### config.mk
export PLATFORM = asap7
export DESIGN_NAME = spi_read_sequencer
export DESIGN_NICKNAME = d
export VERILOG_FILES = /design/src/rtl/spi_copy_pkg.sv /design/src/rtl/spi_seg_calc.sv /design/src/rtl/spi_read_sequencer.sv
export SDC_FILE = /design/constraint.sdc
export NUM_CORES = 1
export LEC_CHECK = 0
export ABC_AREA = 0
export ABC_CLOCK_PERIOD_IN_PS = 600
export BUFFER_PORTS_ARGS = -buffer_cell BUFx2_ASAP7_75t_R
export CAP_MARGIN = 20
export CORE_MARGIN = 1.2
export CORE_UTILIZATION = 30
export CORNER = BC
export DETAILED_ROUTE_END_ITERATION = 8
export SLEW_MARGIN = 20
export SYNTH_ARGS = -nofsm -noshare
export SYNTH_HDL_FRONTEND = slang
export SYNTH_HIERARCHICAL = 1
export SYNTH_MINIMUM_KEEP_SIZE = 0
export SYNTH_SLANG_ARGS = --single-unit
### constraint.sdc
# times in ps, capacitances in fF
create_clock -name system_clk -period 600 [get_ports system_clk]
set_input_delay 60 -clock system_clk [delete_from_list [all_inputs] [get_ports system_clk]]
set_output_delay 60 -clock system_clk [all_outputs]
set_load 0.5 [all_outputs]
### src/rtl/spi_copy_pkg.sv
// Shared types and default constants for the SPI flash read sequencer.
package spi_copy_pkg;

  localparam logic [31:0] CHUNK_BYTES_DEF    = 32'h0001_0000;
  localparam logic [31:0] DIE_BYTES_DEF      = 32'h0200_0000;
  localparam int          SETTLE_CYCLES_DEF  = 16;
  localparam int          TIMEOUT_CYCLES_DEF = 1048576;

  typedef enum logic [3:0] {
    ST_IDLE,
    ST_ACQUIRE,
    ST_ISSUE,
    ST_WAIT,
    ST_PAUSE,
    ST_NEXT,
    ST_RELEASE,
    ST_DONE,
    ST_ERR
  } state_e;

  // One reader segment as seen on the rd_* interface.
  typedef struct packed {
    logic [31:0] start_addr;
    logic [31:0] end_addr;
    logic        switch_die;
  } seg_t;

endpackage

### src/rtl/spi_seg_calc.sv
// Combinational segment-bounds calculator: clips a segment at the chunk
// size, the die boundary and the image end, and flags die changes.
module spi_seg_calc
  import spi_copy_pkg::*;
#(
  parameter logic [31:0] CHUNK_BYTES = CHUNK_BYTES_DEF,
  parameter logic [31:0] DIE_BYTES   = DIE_BYTES_DEF
) (
  input  logic [31:0] addr,
  input  logic [31:0] img_end,
  input  logic [31:0] prev_die,
  input  logic        first_seg,
  output logic [31:0] seg_end,
  output logic [31:0] die_idx,
  output logic        switch_die
);

  localparam int DIE_SHIFT = $clog2(DIE_BYTES);

  logic [32:0] chunk_end;
  logic [32:0] die_end;
  logic [32:0] lim;

  // 33-bit sums so a segment near 32'hFFFF_FFFF cannot wrap to a small end.
  always_comb begin
    chunk_end  = {1'b0, addr} + {1'b0, CHUNK_BYTES} - 33'd1;
    die_end    = {1'b0, addr & ~(DIE_BYTES - 32'd1)} + {1'b0, DIE_BYTES} - 33'd1;
    lim        = (chunk_end < die_end) ? chunk_end : die_end;
    seg_end    = (lim < {1'b0, img_end}) ? lim[31:0] : img_end;
    die_idx    = addr >> DIE_SHIFT;
    switch_die = first_seg ? (die_idx != 32'd0) : (die_idx != prev_die);
  end

endmodule

### src/rtl/spi_read_sequencer.sv
// Copies a flash image by grabbing the flash bus, handing the reader one
// segment at a time, and releasing the bus when done, aborted or faulted.
module spi_read_sequencer
  import spi_copy_pkg::*;
#(
  parameter logic [31:0] CHUNK_BYTES    = CHUNK_BYTES_DEF,
  parameter logic [31:0] DIE_BYTES      = DIE_BYTES_DEF,
  parameter int          SETTLE_CYCLES  = SETTLE_CYCLES_DEF,
  parameter int          TIMEOUT_CYCLES = TIMEOUT_CYCLES_DEF
) (
  input  logic        system_clk,
  input  logic        system_reset_n,
  input  logic        start,
  input  logic        abort,
  input  logic [31:0] img_start_addr,
  input  logic [31:0] img_end_addr,
  output logic        rd_start_flag,
  output logic [31:0] rd_start_addr,
  output logic [31:0] rd_end_addr,
  output logic        rd_switch_die,
  input  logic        rd_finish,
  input  logic        fifo_full,
  input  logic        fifo_empty,
  output logic        mux_sel,
  output logic        oe_ctl,
  output logic        busy_n,
  output logic        completed_n,
  output logic        error,
  output logic [15:0] seg_count
);

  localparam logic [31:0] SETTLE_LAST  = 32'(SETTLE_CYCLES - 1);
  localparam logic [31:0] TIMEOUT_LAST = 32'(TIMEOUT_CYCLES - 1);

  state_e      state_q, state_d;
  logic [31:0] cnt_q, cnt_d;
  logic [31:0] addr_q, addr_d;
  logic [31:0] img_end_q, img_end_d;
  logic [31:0] prev_die_q, prev_die_d;
  logic        first_q, first_d;
  logic        aborted_q, aborted_d;
  logic        rd_start_flag_q, rd_start_flag_d;
  logic [31:0] rd_start_addr_q, rd_start_addr_d;
  logic [31:0] rd_end_addr_q, rd_end_addr_d;
  logic        rd_switch_die_q, rd_switch_die_d;
  logic        mux_sel_q, mux_sel_d;
  logic        oe_ctl_q, oe_ctl_d;
  logic        busy_n_q, busy_n_d;
  logic        completed_n_q, completed_n_d;
  logic        error_q, error_d;
  logic [15:0] seg_count_q, seg_count_d;

  logic [31:0] seg_end;
  logic [31:0] seg_die;
  logic        seg_switch;
  logic        go_rel;

  spi_seg_calc #(
    .CHUNK_BYTES(CHUNK_BYTES),
    .DIE_BYTES  (DIE_BYTES)
  ) u_seg_calc (
    .addr      (addr_q),
    .img_end   (img_end_q),
    .prev_die  (prev_die_q),
    .first_seg (first_q),
    .seg_end   (seg_end),
    .die_idx   (seg_die),
    .switch_die(seg_switch)
  );

  // Next-state and output logic; abort wins over every other event while
  // the bus is held, and a release always runs the settle delay.
  always_comb begin
    state_d         = state_q;
    cnt_d           = cnt_q + 32'd1;
    addr_d          = addr_q;
    img_end_d       = img_end_q;
    prev_die_d      = prev_die_q;
    first_d         = first_q;
    aborted_d       = aborted_q;
    rd_start_flag_d = 1'b0;
    rd_start_addr_d = rd_start_addr_q;
    rd_end_addr_d   = rd_end_addr_q;
    rd_switch_die_d = rd_switch_die_q;
    mux_sel_d       = mux_sel_q;
    oe_ctl_d        = oe_ctl_q;
    busy_n_d        = busy_n_q;
    completed_n_d   = completed_n_q;
    error_d         = error_q;
    seg_count_d     = seg_count_q;
    go_rel          = 1'b0;

    unique case (state_q)
      ST_IDLE, ST_DONE, ST_ERR: begin
        if (start) begin
          completed_n_d = 1'b1;
          error_d       = 1'b0;
          seg_count_d   = 16'd0;
          aborted_d     = 1'b0;
          addr_d        = img_start_addr;
          img_end_d     = img_end_addr;
          first_d       = 1'b1;
          cnt_d         = 32'd0;
          if (img_end_addr < img_start_addr) begin
            error_d = 1'b1;
            state_d = ST_ERR;
          end else begin
            mux_sel_d = 1'b1;
            oe_ctl_d  = 1'b1;
            busy_n_d  = 1'b0;
            state_d   = ST_ACQUIRE;
          end
        end
      end
      ST_ACQUIRE: begin
        if (abort) begin
          aborted_d = 1'b1;
          go_rel    = 1'b1;
        end else if (cnt_q == SETTLE_LAST) begin
          state_d = ST_ISSUE;
        end
      end
      ST_ISSUE: begin
        if (abort) begin
          aborted_d = 1'b1;
          go_rel    = 1'b1;
        end else begin
          // Registered launch: the flag and bounds appear together next cycle.
          rd_start_flag_d = 1'b1;
          rd_start_addr_d = addr_q;
          rd_end_addr_d   = seg_end;
          rd_switch_die_d = seg_switch;
          prev_die_d      = seg_die;
          first_d         = 1'b0;
          cnt_d           = 32'd0;
          state_d         = ST_WAIT;
        end
      end
      ST_WAIT: begin
        if (abort) begin
          aborted_d = 1'b1;
          go_rel    = 1'b1;
        end else if (rd_finish) begin
          if (seg_count_q != 16'hFFFF) seg_count_d = seg_count_q + 16'd1;
          state_d = fifo_full ? ST_PAUSE : ST_NEXT;
        end else if (cnt_q == TIMEOUT_LAST) begin
          error_d = 1'b1;
          go_rel  = 1'b1;
        end
      end
      ST_PAUSE: begin
        if (abort) begin
          aborted_d = 1'b1;
          go_rel    = 1'b1;
        end else if (fifo_empty) begin
          state_d = ST_NEXT;
        end
      end
      ST_NEXT: begin
        if (rd_end_addr_q == img_end_q) begin
          go_rel = 1'b1;
        end else begin
          addr_d  = rd_end_addr_q + 32'd1;
          state_d = ST_ISSUE;
        end
      end
      ST_RELEASE: begin
        if (cnt_q == SETTLE_LAST) begin
          busy_n_d = 1'b1;
          if (aborted_q) begin
            state_d = ST_IDLE;
          end else if (error_q) begin
            state_d = ST_ERR;
          end else begin
            completed_n_d = 1'b0;
            state_d       = ST_DONE;
          end
        end
      end
      default: state_d = ST_IDLE;
    endcase

    // Bus handoff is dropped on entry to RELEASE; an abort also clears status.
    if (go_rel) begin
      mux_sel_d = 1'b0;
      oe_ctl_d  = 1'b0;
      cnt_d     = 32'd0;
      state_d   = ST_RELEASE;
      if (aborted_d) begin
        completed_n_d = 1'b1;
        error_d       = 1'b0;
      end
    end
  end

  // State and output registers; reset frees the bus immediately.
  always_ff @(posedge system_clk or negedge system_reset_n) begin
    if (!system_reset_n) begin
      state_q         <= ST_IDLE;
      cnt_q           <= 32'd0;
      addr_q          <= 32'd0;
      img_end_q       <= 32'd0;
      prev_die_q      <= 32'd0;
      first_q         <= 1'b1;
      aborted_q       <= 1'b0;
      rd_start_flag_q <= 1'b0;
      rd_start_addr_q <= 32'd0;
      rd_end_addr_q   <= 32'd0;
      rd_switch_die_q <= 1'b0;
      mux_sel_q       <= 1'b0;
      oe_ctl_q        <= 1'b0;
      busy_n_q        <= 1'b1;
      completed_n_q   <= 1'b1;
      error_q         <= 1'b0;
      seg_count_q     <= 16'd0;
    end else begin
      state_q         <= state_d;
      cnt_q           <= cnt_d;
      addr_q          <= addr_d;
      img_end_q       <= img_end_d;
      prev_die_q      <= prev_die_d;
      first_q         <= first_d;
      aborted_q       <= aborted_d;
      rd_start_flag_q <= rd_start_flag_d;
      rd_start_addr_q <= rd_start_addr_d;
      rd_end_addr_q   <= rd_end_addr_d;
      rd_switch_die_q <= rd_switch_die_d;
      mux_sel_q       <= mux_sel_d;
      oe_ctl_q        <= oe_ctl_d;
      busy_n_q        <= busy_n_d;
      completed_n_q   <= completed_n_d;
      error_q         <= error_d;
      seg_count_q     <= seg_count_d;
    end
  end

  assign rd_start_flag = rd_start_flag_q;
  assign rd_start_addr = rd_start_addr_q;
  assign rd_end_addr   = rd_end_addr_q;
  assign rd_switch_die = rd_switch_die_q;
  assign mux_sel       = mux_sel_q;
  assign oe_ctl        = oe_ctl_q;
  assign busy_n        = busy_n_q;
  assign completed_n   = completed_n_q;
  assign error         = error_q;
  assign seg_count     = seg_count_q;

endmodule

### Word level (Yosys, flattened, before mapping)

Cells that the tools add are included.

| operators by class | value |
|---|---|
| bitwise logic cells | 1 |
| reductions and logical operators | 19 |
| mux-type cells | 68 |
| add/sub/neg operators | 7 |
| magnitude comparators | 3 |
| equality and inequality tests | 32 |

Operators with widths:

| kind | count |
|---|---|
| 32-bit 2-to-1 mux | 6 |
| 32-bit one-hot mux with 2 select lines | 2 |
| 33-bit by 1-bit subtractor with 33-bit output, second input constant | 2 |
| 32-bit by 1-bit adder with 32-bit output, second input constant | 2 |
| 16-bit 2-to-1 mux | 4 |
| 4-bit 2-to-1 mux | 14 |
| 32-bit by 17-bit adder with 33-bit output, second input constant | 1 |
| 32-bit by 26-bit adder with 33-bit output, second input constant | 1 |
| 33-bit by 32-bit less-than comparator with 1-bit output | 1 |
| 33-bit less-than comparator | 1 |
| 1-bit 2-to-1 mux | 33 |
| 33-bit 2-to-1 mux | 1 |
| 32-bit by 20-bit == test with 1-bit output, second input constant | 1 |
| 32-bit == test | 1 |
| 32-bit by 4-bit == test with 1-bit output, second input constant | 1 |
| 32-bit less-than comparator | 1 |
| 16-bit one-hot mux with 2 select lines | 1 |
| 32-bit nonzero test | 1 |
| 3-bit inequality test, second input constant | 10 |
| 4-bit one-hot mux with 7 select lines | 1 |
| 2-bit inequality test, second input constant | 9 |
| 16-bit by 1-bit adder with 16-bit output, second input constant | 1 |
| 4-bit by 3-bit == test with 1-bit output, second input constant | 4 |
| 16-bit inequality test, second input constant | 1 |
| 16 further kinds | 30 |

| storage, ports and cells | value |
|---|---|
| flip-flop bits (word level) | 195 |
| output and inout bits | 87 |
| bits of input ports | 71 |

### Depth between registers and ports, before layout

Gate-level depths: netlist (run 1).

| logic depth | value |
|---|---|
| depth in word-level cells | 7 |
| depth in mapped cells | 20 |
| mapped depth without buffers | 15 |

### By module

Netlist (run 1), hierarchy kept.

By module, submodules not included:

| module | cells an instance | seq. area each (sq um) | times used | area each (sq um) |
|---|---|---|---|---|
| spi_read_sequencer | 1293 | 83.398 | 1 | 177.526 |
| spi_seg_calc | 386 | 0.000 | 1 | 38.579 |

### Worst setup path after synthesis (run 1)

Ideal clock, no wire load.

| path | value |
|---|---|
| path type | register to register |
| start | reg addr_q[0] |
| end | reg rd_end_addr_q[27] (netlist: rd_end_addr[27]) |
| slack | 154.1 ps |
| path buffers | 4 |
| data arrival time | 431.1 ps |
| cell stages (with the launch flop) | 20 |
| period minus slack after synthesis | 445.9 ps |
| cells stage by stage | DFFASRHQNx1 INVx1 OR4x1 BUFx6f OR3x1 BUFx6f OR3x1 BUFx6f XNOR2x1 OR5x1 OR5x1 AND3x1 OA211x2 AO21x1 AO31x2 NAND2x2 BUFx6f AO21x2 AND2x2 AO21x1 |

| between the ends | value |
|---|---|
| longest elaborated chain between the ends | 6 |

Ends and longest elaborated chain:

| what | RTL line | source |
|---|---|---|
| start, declared | spi_read_sequencer.sv:37 | `logic [31:0] addr_q, addr_d;` |
| start signal, assigned | spi_read_sequencer.sv:219 | `addr_q <= addr_d;` |
| 32-bit by 17-bit adder with 33-bit output * | spi_seg_calc.sv:26 | `chunk_end = {1'b0, addr} + {1'b0, CHUNK_BYTES} - 33'd1;` |
| 33-bit by 1-bit subtractor with 33-bit output * | spi_seg_calc.sv:26 |  |
| 33-bit less-than comparator | spi_seg_calc.sv:28 | `lim = (chunk_end < die_end) ? chunk_end : die_end;` |
| 33-bit 2-to-1 mux * | spi_seg_calc.sv:28 |  |
| 33-bit by 32-bit less-than comparator with 1-bit output | spi_seg_calc.sv:29 | `seg_end = (lim < {1'b0, img_end}) ? lim[31:0] : img_end;` |
| 32-bit 2-to-1 mux * | spi_seg_calc.sv:29 |  |
| named net seg_end[27] | spi_read_sequencer.sv:53 | `logic [31:0] seg_end;` |
| end signal, assigned | spi_read_sequencer.sv:226 | `rd_end_addr_q <= rd_end_addr_d;` |
| end, declared | spi_read_sequencer.sv:44 | `logic [31:0] rd_end_addr_q, rd_end_addr_d;` |

Mark *: on every way through the listed nets, which the timed path passes. The rest lies on a longest branch.
A chain may end at the register's enable or synchronous reset.

### Worst setup path in the final report (run 1)

| path | value |
|---|---|
| start | reg addr_q[0] |
| end | reg rd_end_addr_q[4] (netlist: rd_end_addr[4]) |

The elaborated chain is that of the path after synthesis.

==> summary.txt, run 1 <==
Floorplan
  – IO Count: 158
  – Die area: 855 µm²
  – Core box area: 709 µm²
  – Chip width: 29.2 µm
  – Initial Util: 30.5%
  – Die Height: 29.2 µm
  – FP Rows: 98

STA
  – Clock skew: 6.88 ps
  – Pins Over Slew Limit: 0
  – Worst setup margin: 23.7 ps
  – Final Setup Violations: 0
  – Slew margin rel.: 10.6%
  – Fin crit period: 576 ps
  – Hold WS: 13.4 ps
  – Final hold viol count: 0
  – TNS Setup: 0 ps
  – Fmax: 1740 MHz
  – Worst Tran Pin Value: 286 ps
  – Fin crit share: 96.1%
  – RSZ-0062 raised after global routing: false

Finish
  – Commonest cells after routing, fill and taps aside: 268 x INVx1, 220 x DFFASRHQNx1, 220 x TIEHIx1, 178 x AO21x1, 157 x BUFx2
  – Area Overhead vs Synth: 12.8%
  – Layout cell share with drive strength beyond 1: 28.6%
  – Final core utilization: 34.4%
  – N_diodes: 0
  – Nets: 2068
  – Final instance area: 244 µm²
  – Commonest non-fill, non-tap cell in the layout: INVx1
  – Area of the multi-input gates: 112 µm²
  – Fillers: 3494
  – Sequential cell area: 83.4 µm²

CTS
  – PostCTS Resize Cnt: 0
  – Clk root buf: BUFx8
  – Num CTS Buffers: 14
  – Clock Pin Slew Worst Setup and Hold Paths: 14 ps
  – H-tree depth: 1
  – Max clock buf depth: 3
  – Post-CTS Setup Inserts: 0
  – Sink Count: 220
  – Hold_buf cts: 0
  – Clk Latency, worst-skew pair: 65 ps
  – CTS tree: done

Yosys
  – Syn_area_per_cell: 0.129 µm²
  – Synth Cell Area: 216 µm²
  – Top_reg_cell synth: DFFASRHQNx1
  – Synth cell types: 45
  – Main combinational cell family by area after synthesis: simple AND/OR/NAND/NOR gates
  – Synthesized instance count: 1679
  – Adder-cell share of the synthesized area: 0.546%
  – Asr flop ratio synth: 100%
  – Complex-gate fraction of the synthesized area: 20.7%
  – Ys Warns: 33
  – Xor/xnor share of the synthesized area: 7.28%
  – Synthesized flop and latch total: 220
  – Simple-gate area share of the yosys netlist: 23.2%
  – Seq/Total Area, Yosys: 38.6%

Worst setup path
  – Worst path max stage delay: 50 ps
  – CP max-delay cell: OR3x1
  – Crit. End Element: flip-flop
  – Worst R2R Setup Slack: 24 ps
  – CP Launch Type: flip-flop
  – WP data arrival: 625 ps
  – CP cell instances: INVx1 -> OR4x1 -> OR3x1 -> OR3x1 -> XNOR2x1 -> OR5x1 -> OR5x1 -> AND2x2 -> AO21x1 -> OA21x2 -> AO31x2 -> NAND2x2 -> AO21x2 -> AND2x2 -> AO21x1
  – Setup crit start: addr_q[0]$_DFFE_PN0P_
  – Critical path class: flip-flop to flip-flop
  – Reg2reg start: addr_q[0]$_DFFE_PN0P_
  – Largest fanout on the critical path: 31
  – Required time of the worst setup path: 648 ps

GRT
  – Global route overflow: 0
  – GRT Overall Usage: 7.71%
  – First-pass GRT wire length: 8420 µm
  – Vias in the first global route: 14456
  – Largest net degree at the start of global routing: 89

Routing
  – DR DRC count: 0
  – M4 routed WL: 560 µm
  – DR pass1 iterations: 4
  – Routed len/inst: 2.53 µm
  – Vias post-DR: 16363
  – Detailed Route WL: 5700 µm
  – M2 WL: 2270 µm
  – Initial drt markers: 412
  – WL M3: 2670 µm
  – Antenna Violating Nets Remaining: 0
  – Vias/cell: 7.28

Power and ir drop
  – VDD IR max: 4070 µV
  – Pleak: 126 nW
  – Pwr/cell area: 14100 mW/mm²

Run
  – Total of max-cap violations: 0

Place
  – Dpl hpwl: 4310 µm
  – IO buf count: 157
  – Dpl cell area: 238 µm²
  – GPL Wtd Cong: 0.583
  – Place WS: 41.8 ps

Min path
  – Hold Crit Start: img_start_addr[25]
  – Worst hold path class: primary input to flip-flop

Status
  – Status: complete, no violations
## final timing paths
check                                                  end  cells after the start
max in group asynchronous       prev_die_q[15]$_DFFE_PN0P_                      2
worst max-delay path            rd_end_addr[4]$_DFFE_PN0P_                     15
min in group asynchronous         img_end_q[4]$_DFFE_PN0P_                      1
worst max register to register  rd_end_addr[4]$_DFFE_PN0P_                     15
worst min register to register          oe_ctl$_DFFE_PN0P_                      1
worst min-delay path                addr_q[25]$_DFFE_PN0P_                      3
## logic make-up (layout without fill, tap and decap cells)
kind of cell | count (synthesis) | after routing
xor+xnor | 98 | 98
other cells | 2 | 245
compound gates | 424 | 424
buf+inv | 380 | 461
simple gates | 546 | 546
fa+ha+maj | 9 | 9
flops | 220 | 220
## layer usage
layer / GRT usage (%) / vias up / share of wire (%)
M1: - / 5961 / -
M4: 2.18 / 150 / 9.8
M3: 15.0 / 978 / 47
M2: 18.8 / 9274 / 40
M6: 0 / 0 / 0
M7: 0 / - / 0
M5: 1.84 / 0 / 3.5
## critical path, delay by kind of cell (launching register included)
kind                      cells  cell delay [ps]
and+or+nand+nor               8              321
AOI/OAI and AO/OA             5              108
DFF                           1               50
xor gates and xnor gates      1               34
buffers and inverters         1               23
## registers in the layout, summed over array words and instances, names as in the netlist
signal / cells
cnt_q: 32
completed_n: 1
first_q: 1
busy_n: 1
prev_die_q: 32
aborted_q: 1
addr_q: 32
state_q: 4
img_end_q: 32
rd_start_addr: 32
error: 1
rd_end_addr: 32
rd_switch_die: 1
seg_count: 16
rd_start_flag: 1
oe_ctl: 1
## per-stage QoR
stage               instances  total power, W
floorplan                1922         0.00267
global placement         2225         0.00295
detailed placement       2225         0.00297
CTS                      2247         0.00342
global route             2249         0.00354
finish                   2249         0.00342
## cells in the mapped netlist (2+ instances only)
cell | count | area [µm²]
OA211x2 | 22 | 2.57
MAJx2 | 9 | 1.18
BUFx2 | 94 | 6.85
OA22x2 | 2 | 0.292
OAI22x1 | 4 | 0.583
AO31x2 | 4 | 0.933
OR2x2 | 21 | 1.84
OAI21x1 | 40 | 4.67
OR5x1 | 18 | 2.10
DFFASRHQNx1 | 220 | 83.4
XOR2x2 | 25 | 4.01
AO22x1 | 15 | 1.97
AND3x1 | 121 | 10.6
XNOR2x2 | 72 | 11.5
AND4x1 | 23 | 2.35
AO21x2 | 23 | 2.35
NAND2x1 | 119 | 10.4
AOI21x1 | 21 | 2.45
AND5x1 | 4 | 0.467
BUFx6f | 12 | 1.75
OA21x2 | 78 | 7.96
OR3x1 | 52 | 4.55
AOI22x1 | 9 | 1.31
NOR3x1 | 3 | 0.481
AO221x1 | 10 | 1.46
AOI211x1 | 5 | 0.875
NOR2x1 | 21 | 1.84
AO21x1 | 179 | 15.7
OR4x1 | 40 | 4.08
AO32x1 | 9 | 1.05
BUFx3 | 5 | 0.437
INVx1 | 269 | 11.8
NAND3x1 | 4 | 0.642
AND2x2 | 115 | 10.1
## power by group
part	total (W)	internal, W	leakage (nW)	switching, W
clock network	0.000454	0.000252	5.38	0.000202
logic	0.00197	0.000993	96.0	0.000974
registers	0.00100	0.000811	24.8	0.000192
total	0.00342	0.00206	126	0.00137
## cell type report
| type | instances | area share, % |
|---|---|---|
| well taps | 246 | 2.94 |
| multi-input cells | 1077 | 45.9 |
| clock inverters | 1 | 0.0299 |
| repair buffers | 170 | 5.44 |
| clock buffers | 21 | 2.23 |
| inverters | 269 | 4.84 |
| tie cells | 245 | 4.40 |
| flip-flops and latches | 220 | 34.2 |
(Power assumes the default switching activity.)
==> run 2, diff against run 1 <==
Settings changed: ABC_CLOCK_PERIOD_IN_PS 600 to 475.
Clock period 600 ps to 475 ps, I/O delays scaled along.
==> summary.txt, run 2 (synthesis results as in run 1) <==
Power and ir drop
  – Combinational group share of total power: 58.0% (+0.5 points)
  – Flop pwr share: 28.9% (-0.4 points)
  – Cell internal pwr: 0.00261 W (+27%)
  – Power Total: 0.00436 W (+27%)
  – Net Sw Frac: 40.2% (+0.19 points)
  – Clk pwr share: 13.1% (-0.2 points)
  – Pleak: 128 nW (+1.4%)
  – Switch Pwr: 0.00175 W (+28%)
  – Pwr/cell area: 17700 mW/mm² (+26%)
  – VDD IR max: 4470 µV (+9.8%)

Worst setup path
  – Worst path max stage delay: 47 ps (-4 ps)
  – Critical path class: flip-flop to flip-flop
  – CP Launch Type: flip-flop
  – Crit. End Element: flip-flop
  – Worst reg2reg endpoint: rd_end_addr[0]$_DFFE_PN0P_
  – R2R depth: 17 (+2)
  – CP max-delay cell: DFFASRHQNx1
  – Required time of the worst setup path: 534 ps (-114 ps)
  – CP cell instances: INVx1 -> OR4x1 -> OR3x1 -> BUFx3 -> NOR2x1 -> XNOR2x2 -> OR5x1 -> OR5x1 -> AND2x2 -> OAI21x1 -> AO221x1 -> AOI21x1 -> BUFx10 -> OA211x2 -> AO21x1 -> AND2x2 -> AO21x1
  – Reg2reg start: addr_q[5]$_DFFE_PN0P_
  – Worst R2R Setup Slack: 10 ps (-13 ps)
  – Largest fanout on the critical path: 31 (unchanged)
  – WP data arrival: 524 ps (-101 ps)

CTS
  – Num CTS Buffers: 14 (unchanged)
  – Max clock buf depth: 3 (unchanged)
  – Clk root buf: BUFx8
  – Clock Pin Slew Worst Setup and Hold Paths: 14 ps (about the same)
  – CTS tree: done
  – Clk Latency, worst-skew pair: 66 ps (about the same)
  – Sink Count: 220 (unchanged)
  – H-tree depth: 1 (unchanged)

Finish
  – N_diodes: 0 (unchanged)
  – Final instance area: 246 µm² (+0.82%)
  – Commonest cells after routing, fill and taps aside: 268 x INVx1, 220 x DFFASRHQNx1, 220 x TIEHIx1, 178 x AO21x1, 162 x BUFx2
  – Nets: 2093 (+1.2%)
  – Post-Layout Cell Count: 2275 (+1.2%)
  – Area of the multi-input gates: 112 µm² (+0.13%)
  – Area Overhead vs Synth: 13.7%
  – Layout cell share with drive strength beyond 1: 29.5% (+0.92 points)
  – Sequential cell area: 83.4 µm² (unchanged)
  – Fillers: 3513 (+0.54%)
  – Commonest non-fill, non-tap cell in the layout: INVx1

Place
  – IO buf count: 157 (unchanged)
  – Place WS: -10.7 ps (-52.6 ps)
  – Dpl hpwl: 4420 µm (+2.4%)
  – Dpl cell area: 239 µm² (+0.81%)
  – GPL Wtd Cong: 0.602 (+3.3%)
  – Placed Instances: 2245 (+0.90%)

STA
  – Worst setup margin: 10.3 ps (-13.3 ps)
  – Final hold viol count: 0 (unchanged)
  – Slew margin rel.: 44.9% (+34 points)
  – Worst Tran Pin Value: 176 ps (-110 ps)
  – RSZ-0062 raised after global routing: false
  – Clock skew: 7.37 ps (+0.492 ps)
  – Fin crit period: 465 ps (-112 ps)
  – Pins Over Slew Limit: 0 (unchanged)
  – Final Setup Violations: 0 (unchanged)
  – Fmax: 2150 MHz (+24%)
  – Fin crit share: 97.8% (+1.8 points)

Routing
  – DR DRC count: 0 (unchanged)
  – Vias post-DR: 16635 (+1.7%)
  – Initial drt markers: 374 (-9.2%)
  – DR pass1 iterations: 4 (unchanged)
  – Routed len/inst: 2.56 µm (+0.99%)
  – Vias/cell: 7.31 (+0.50%)
  – Antenna Violating Nets Remaining: 0 (unchanged)
  – Detailed Route WL: 5820 µm (+2.2%)

Floorplan
  – Core box area: 709 µm² (unchanged)
  – Die area: 855 µm² (unchanged)
  – Initial Util: 30.5% (unchanged)
  – IO Count: 158 (unchanged)
  – Chip width: 29.2 µm (unchanged)
  – Die Height: 29.2 µm (unchanged)
  – FP Rows: 98 (unchanged)

Min path
  – Hold depth: 3 (unchanged)
  – Worst hold path class: primary input to flip-flop
  – Worst Hold Path EP: addr_q[25]$_DFFE_PN0P_
  – Hold Crit Start: img_start_addr[25]

GRT
  – Largest net degree at the start of global routing: 71 (-20%)
  – Global route overflow: 0 (unchanged)
  – Vias in the first global route: 14659 (+1.4%)
  – GRT Overall Usage: 7.90% (+0.19 points)
  – First-pass GRT wire length: 8620 µm (+2.4%)

Run
  – Total of max-cap violations: 0 (unchanged)

Status
  – Status: complete, no violations
[run 2: cell types whose count changed in the layout (fill, tap and decap cells not counted)]
| cell | before | now |
|---|---|---|
| BUFx2 | 157 | 162 |
| BUFx10 | 0 | 1 |
| NAND2x2 | 1 | 2 |
| BUFx3 | 8 | 27 |
| BUFx16f | 14 | 12 |
| BUFx8 | 6 | 5 |
| BUFx6f | 3 | 6 |
[run 2: worst max-delay path: cells and delay by family, from the launching register on]
| kind | cells | cell delay, ps |
|---|---|---|
| AOI/OAI and AO/OA | 6 | 114 |
| xor gates and xnor gates | 1 | 35 |
| and+or+nand+nor | 7 | 190 |
| buffers and inverters | 3 | 67 |
| DFF | 1 | 47 |
[run 2: layout make-up]
class                           count  share of cell area, %
Sequential cell                   220                   33.9
Inverter                          269                   4.80
Tie cell                          245                   4.36
Timing Repair Buffer              194                   6.16
Clock buffer                       22                   2.20
Multi-Input combinational cell   1078                   45.6
Tap cell                          246                   2.92
Clock inverter                      1                 0.0297
[run 2: how the worst max path moves through the flow]
| stage | end | slack (ps) | startpoint |
|---|---|---|---|
| floorplan | rd_end_addr[27]$_DFFE_PN0P_ | 29 | addr_q[0]$_DFFE_PN0P_ |
| global placement | rd_end_addr[26]$_DFFE_PN0P_ | -7 | addr_q[5]$_DFFE_PN0P_ |
| detailed placement | rd_end_addr[6]$_DFFE_PN0P_ | -11 | addr_q[5]$_DFFE_PN0P_ |
| CTS | rd_end_addr[0]$_DFFE_PN0P_ | 2 | addr_q[5]$_DFFE_PN0P_ |
| global route | rd_end_addr[0]$_DFFE_PN0P_ | 3 | addr_q[5]$_DFFE_PN0P_ |
| finish | rd_end_addr[0]$_DFFE_PN0P_ | 10 | addr_q[5]$_DFFE_PN0P_ |
[run 2: metrics by stage]
stage	TNS, ps	utilization [%]	hold WS, ps
2_1_floorplan	0	-	21.7
3_3_place_gp	-152	33.8	39.8
3_5_place_dp	-252	33.8	40.1
4_1_cts	0	34.6	0.782
5_1_grt	0	34.7	1.91
6_report	0	34.7	3.34
[run 2: power groups by stage]
stage | clock [W] | combinational, W | sequential (W)
floorplan | 0 | 0.00214 | 0.00123
global placement | 0 | 0.00249 | 0.00127
detailed placement | 0 | 0.00250 | 0.00128
CTS | 0.000579 | 0.00252 | 0.00126
global route | 0.000596 | 0.00265 | 0.00128
finish | 0.000569 | 0.00253 | 0.00126
[run 2: timing repair]
item / in CTS / in global routing
hold endpoints to repair: 6 / 0
setup buffers: 1 / 2
endpoints found under the setup margin: 27 / 1
gates resized for setup: 2 / 3
hold buffers: 3 / 0
gates cloned: 1 / 0
[run 2: layer usage]
layer,wire length [µm],GRT usage [%]
M2,2330,19.8
M3,2680,15.1
M4,603,1.99
M5,211,1.89
M6,0,0
M7,0,0
==> run 3, diff against run 2 <==
Settings changed: PLACE_DENSITY set to 0.51.
==> summary.txt, run 3 (synthesis results as in run 1) <==
CTS
  – H-tree depth: 1 (unchanged)
  – Num CTS Buffers: 15 (+1)
  – Post-CTS Setup Inserts: 0 (-1)
  – Sink Count: 220 (unchanged)
  – CTS tree: done
  – Clk Latency, worst-skew pair: 69 ps (+4 ps)
  – Clock Pin Slew Worst Setup and Hold Paths: 24 ps (+11 ps)
  – Max clock buf depth: 3 (unchanged)
  – Clk root buf: BUFx8

STA
  – Slew margin rel.: 44.4% (-0.54 points)
  – Clock skew: 8.45 ps (+1.08 ps)
  – Hold WS: 1.54 ps (-1.80 ps)
  – Fmax: 2150 MHz (about the same)
  – RSZ-0062 raised after global routing: false
  – Pins Over Slew Limit: 0 (unchanged)
  – Worst Tran Pin Value: 178 ps (+1.72 ps)
  – Final Setup Violations: 0 (unchanged)
  – Fin crit period: 464 ps (-0.325 ps)
  – TNS Setup: 0 ps (unchanged)
  – Worst setup margin: 10.7 ps (+0.325 ps)
  – Fin crit share: 97.8% (about the same)
  – Final hold viol count: 0 (unchanged)

Worst setup path
  – R2R depth: 17 (unchanged)
  – Reg2reg start: addr_q[10]$_DFFE_PN0P_
  – WP data arrival: 525 ps (about the same)
  – Worst R2R Setup Slack: 11 ps (about the same)
  – Largest fanout on the critical path: 23 (-26%)
  – Critical path class: flip-flop to flip-flop
  – Required time of the worst setup path: 536 ps (+2 ps)
  – CP Launch Type: flip-flop
  – Crit. End Element: flip-flop
  – Worst reg2reg endpoint: rd_end_addr[10]$_DFFE_PN0P_
  – Setup crit start: addr_q[10]$_DFFE_PN0P_

Floorplan
  – Die area: 855 µm² (unchanged)
  – Die Height: 29.2 µm (unchanged)
  – FP Rows: 98 (unchanged)
  – Initial Util: 30.5% (unchanged)
  – IO Count: 158 (unchanged)
  – Core box area: 709 µm² (unchanged)
  – Chip width: 29.2 µm (unchanged)

Finish
  – Area of the multi-input gates: 112 µm² (-0.13%)
  – Fillers: 3558 (+1.3%)
  – Post-Layout Cell Count: 2283 (+0.35%)
  – N_diodes: 0 (unchanged)
  – Final instance area: 247 µm² (+0.55%)
  – Sequential cell area: 83.4 µm² (unchanged)
  – Nets: 2099 (+0.29%)
  – Layout cell share with drive strength beyond 1: 29.8% (+0.33 points)
  – Area Overhead vs Synth: 14.3%
  – Commonest cells after routing, fill and taps aside: 267 x INVx1, 220 x DFFASRHQNx1, 220 x TIEHIx1, 178 x AO21x1, 162 x BUFx2
  – Commonest non-fill, non-tap cell in the layout: INVx1

Place
  – Placed Instances: 2249 (+0.18%)
  – IO buf count: 157 (unchanged)
  – Dpl hpwl: 4590 µm (+3.9%)
  – GPL Wtd Cong: 0.600 (-0.45%)
  – Dpl cell area: 240 µm² (+0.12%)
  – Place WS: 18.5 ps (+29.2 ps)

GRT
  – GRT Overall Usage: 8.24% (+0.33 points)
  – Largest net degree at the start of global routing: 80 (+13%)
  – First-pass GRT wire length: 8850 µm (+2.7%)
  – Global route overflow: 0 (unchanged)
  – Vias in the first global route: 14433 (-1.5%)

Routing
  – Initial drt markers: 396 (+5.9%)
  – DR pass1 iterations: 4 (unchanged)
  – Vias/cell: 7.17 (-2.0%)
  – Vias post-DR: 16367 (-1.6%)
  – Routed len/inst: 2.65 µm (+3.5%)
  – Detailed Route WL: 6050 µm (+3.9%)
  – Antenna Violating Nets Remaining: 0 (unchanged)
  – DR DRC count: 0 (unchanged)

Power and ir drop
  – Pleak: 129 nW (+1.2%)
  – VDD IR max: 5340 µV (+20%)
  – Pwr/cell area: 17900 mW/mm² (+0.61%)

Min path
  – Hold Crit Start: img_end_addr[13]
  – Worst Hold Path EP: img_end_q[13]$_DFFE_PN0P_
  – Worst hold path class: primary input to flip-flop
  – Hold depth: 3 (unchanged)

Run
  – Total of max-cap violations: 0 (unchanged)

Status
  – Status: complete, no violations
[run 3: cell count changes in the layout (fill, tap and decap cells not counted), sizes merged]
cell	delta
INV	+5
BUF	+3
NAND2	-1
CKINVDC	+1
[run 3: routing by layer]
layer  track usage [%]  up-vias  wire length, µm
M1                   -     6025                -
M2                20.4     9328             2510
M3                15.9      870             2800
M4                2.17      144              527
M5                1.92        0              211
M6                   0        0                0
M7                   0        -                0
[run 3: how the worst max path moves through the flow]
stage	end	slack, ps
after CTS	rd_end_addr[29]$_DFFE_PN0P_	13
final	rd_end_addr[10]$_DFFE_PN0P_	11
after floorplan	rd_end_addr[27]$_DFFE_PN0P_	29
after global placement	rd_end_addr[25]$_DFFE_PN0P_	22
after detailed placement	rd_end_addr[26]$_DFFE_PN0P_	18
after global routing	rd_end_addr[29]$_DFFE_PN0P_	0.7
[run 3: power breakdown]
part,internal (W),switching [W],total [W]
clock network,0.000322,0.000285,0.000607
logic,0.00128,0.00126,0.00254
registers,0.00102,0.000242,0.00126
total,0.00262,0.00179,0.00441
[run 3: stage by stage]
stage	util, %	power [W]
floorplan	-	0.00337
global placement	33.8	0.00380
detailed placement	33.8	0.00381
CTS	34.7	0.00442
global route	34.9	0.00457
finish	34.9	0.00441
[run 3: critical path: stages (launching register included)]
cell	delay, ps
DFFASRHQNx1	56
INVx1	20
OR3x1	28
OR3x1	24
OR3x1	32
BUFx3	24
AND4x1	22
XNOR2x2	27
OR4x1	29
AOI221x1	17
NOR3x1	15
OR5x1	34
AO31x2	22
BUFx4f	23
AND3x1	21
AO21x2	18
AND2x2	14
AO21x1	16
[run 3: layout make-up]
| type | count | area share [%] |
|---|---|---|
| repair buffers | 200 | 6.45 |
| clock buffers | 19 | 2.12 |
| tie cells | 245 | 4.34 |
| flip-flops and latches | 220 | 33.8 |
| inverters | 269 | 4.78 |
| clock inverters | 7 | 0.366 |
| well taps | 246 | 2.90 |
| multi-input cells | 1077 | 45.3 |
[run 3: timing repair]
action                                  4_1_cts  5_1_grt
endpoints found under the hold margin         5       24
resized for setup                             0        2
endpoints found under the setup margin        0       16
hold buffers                                  5        1
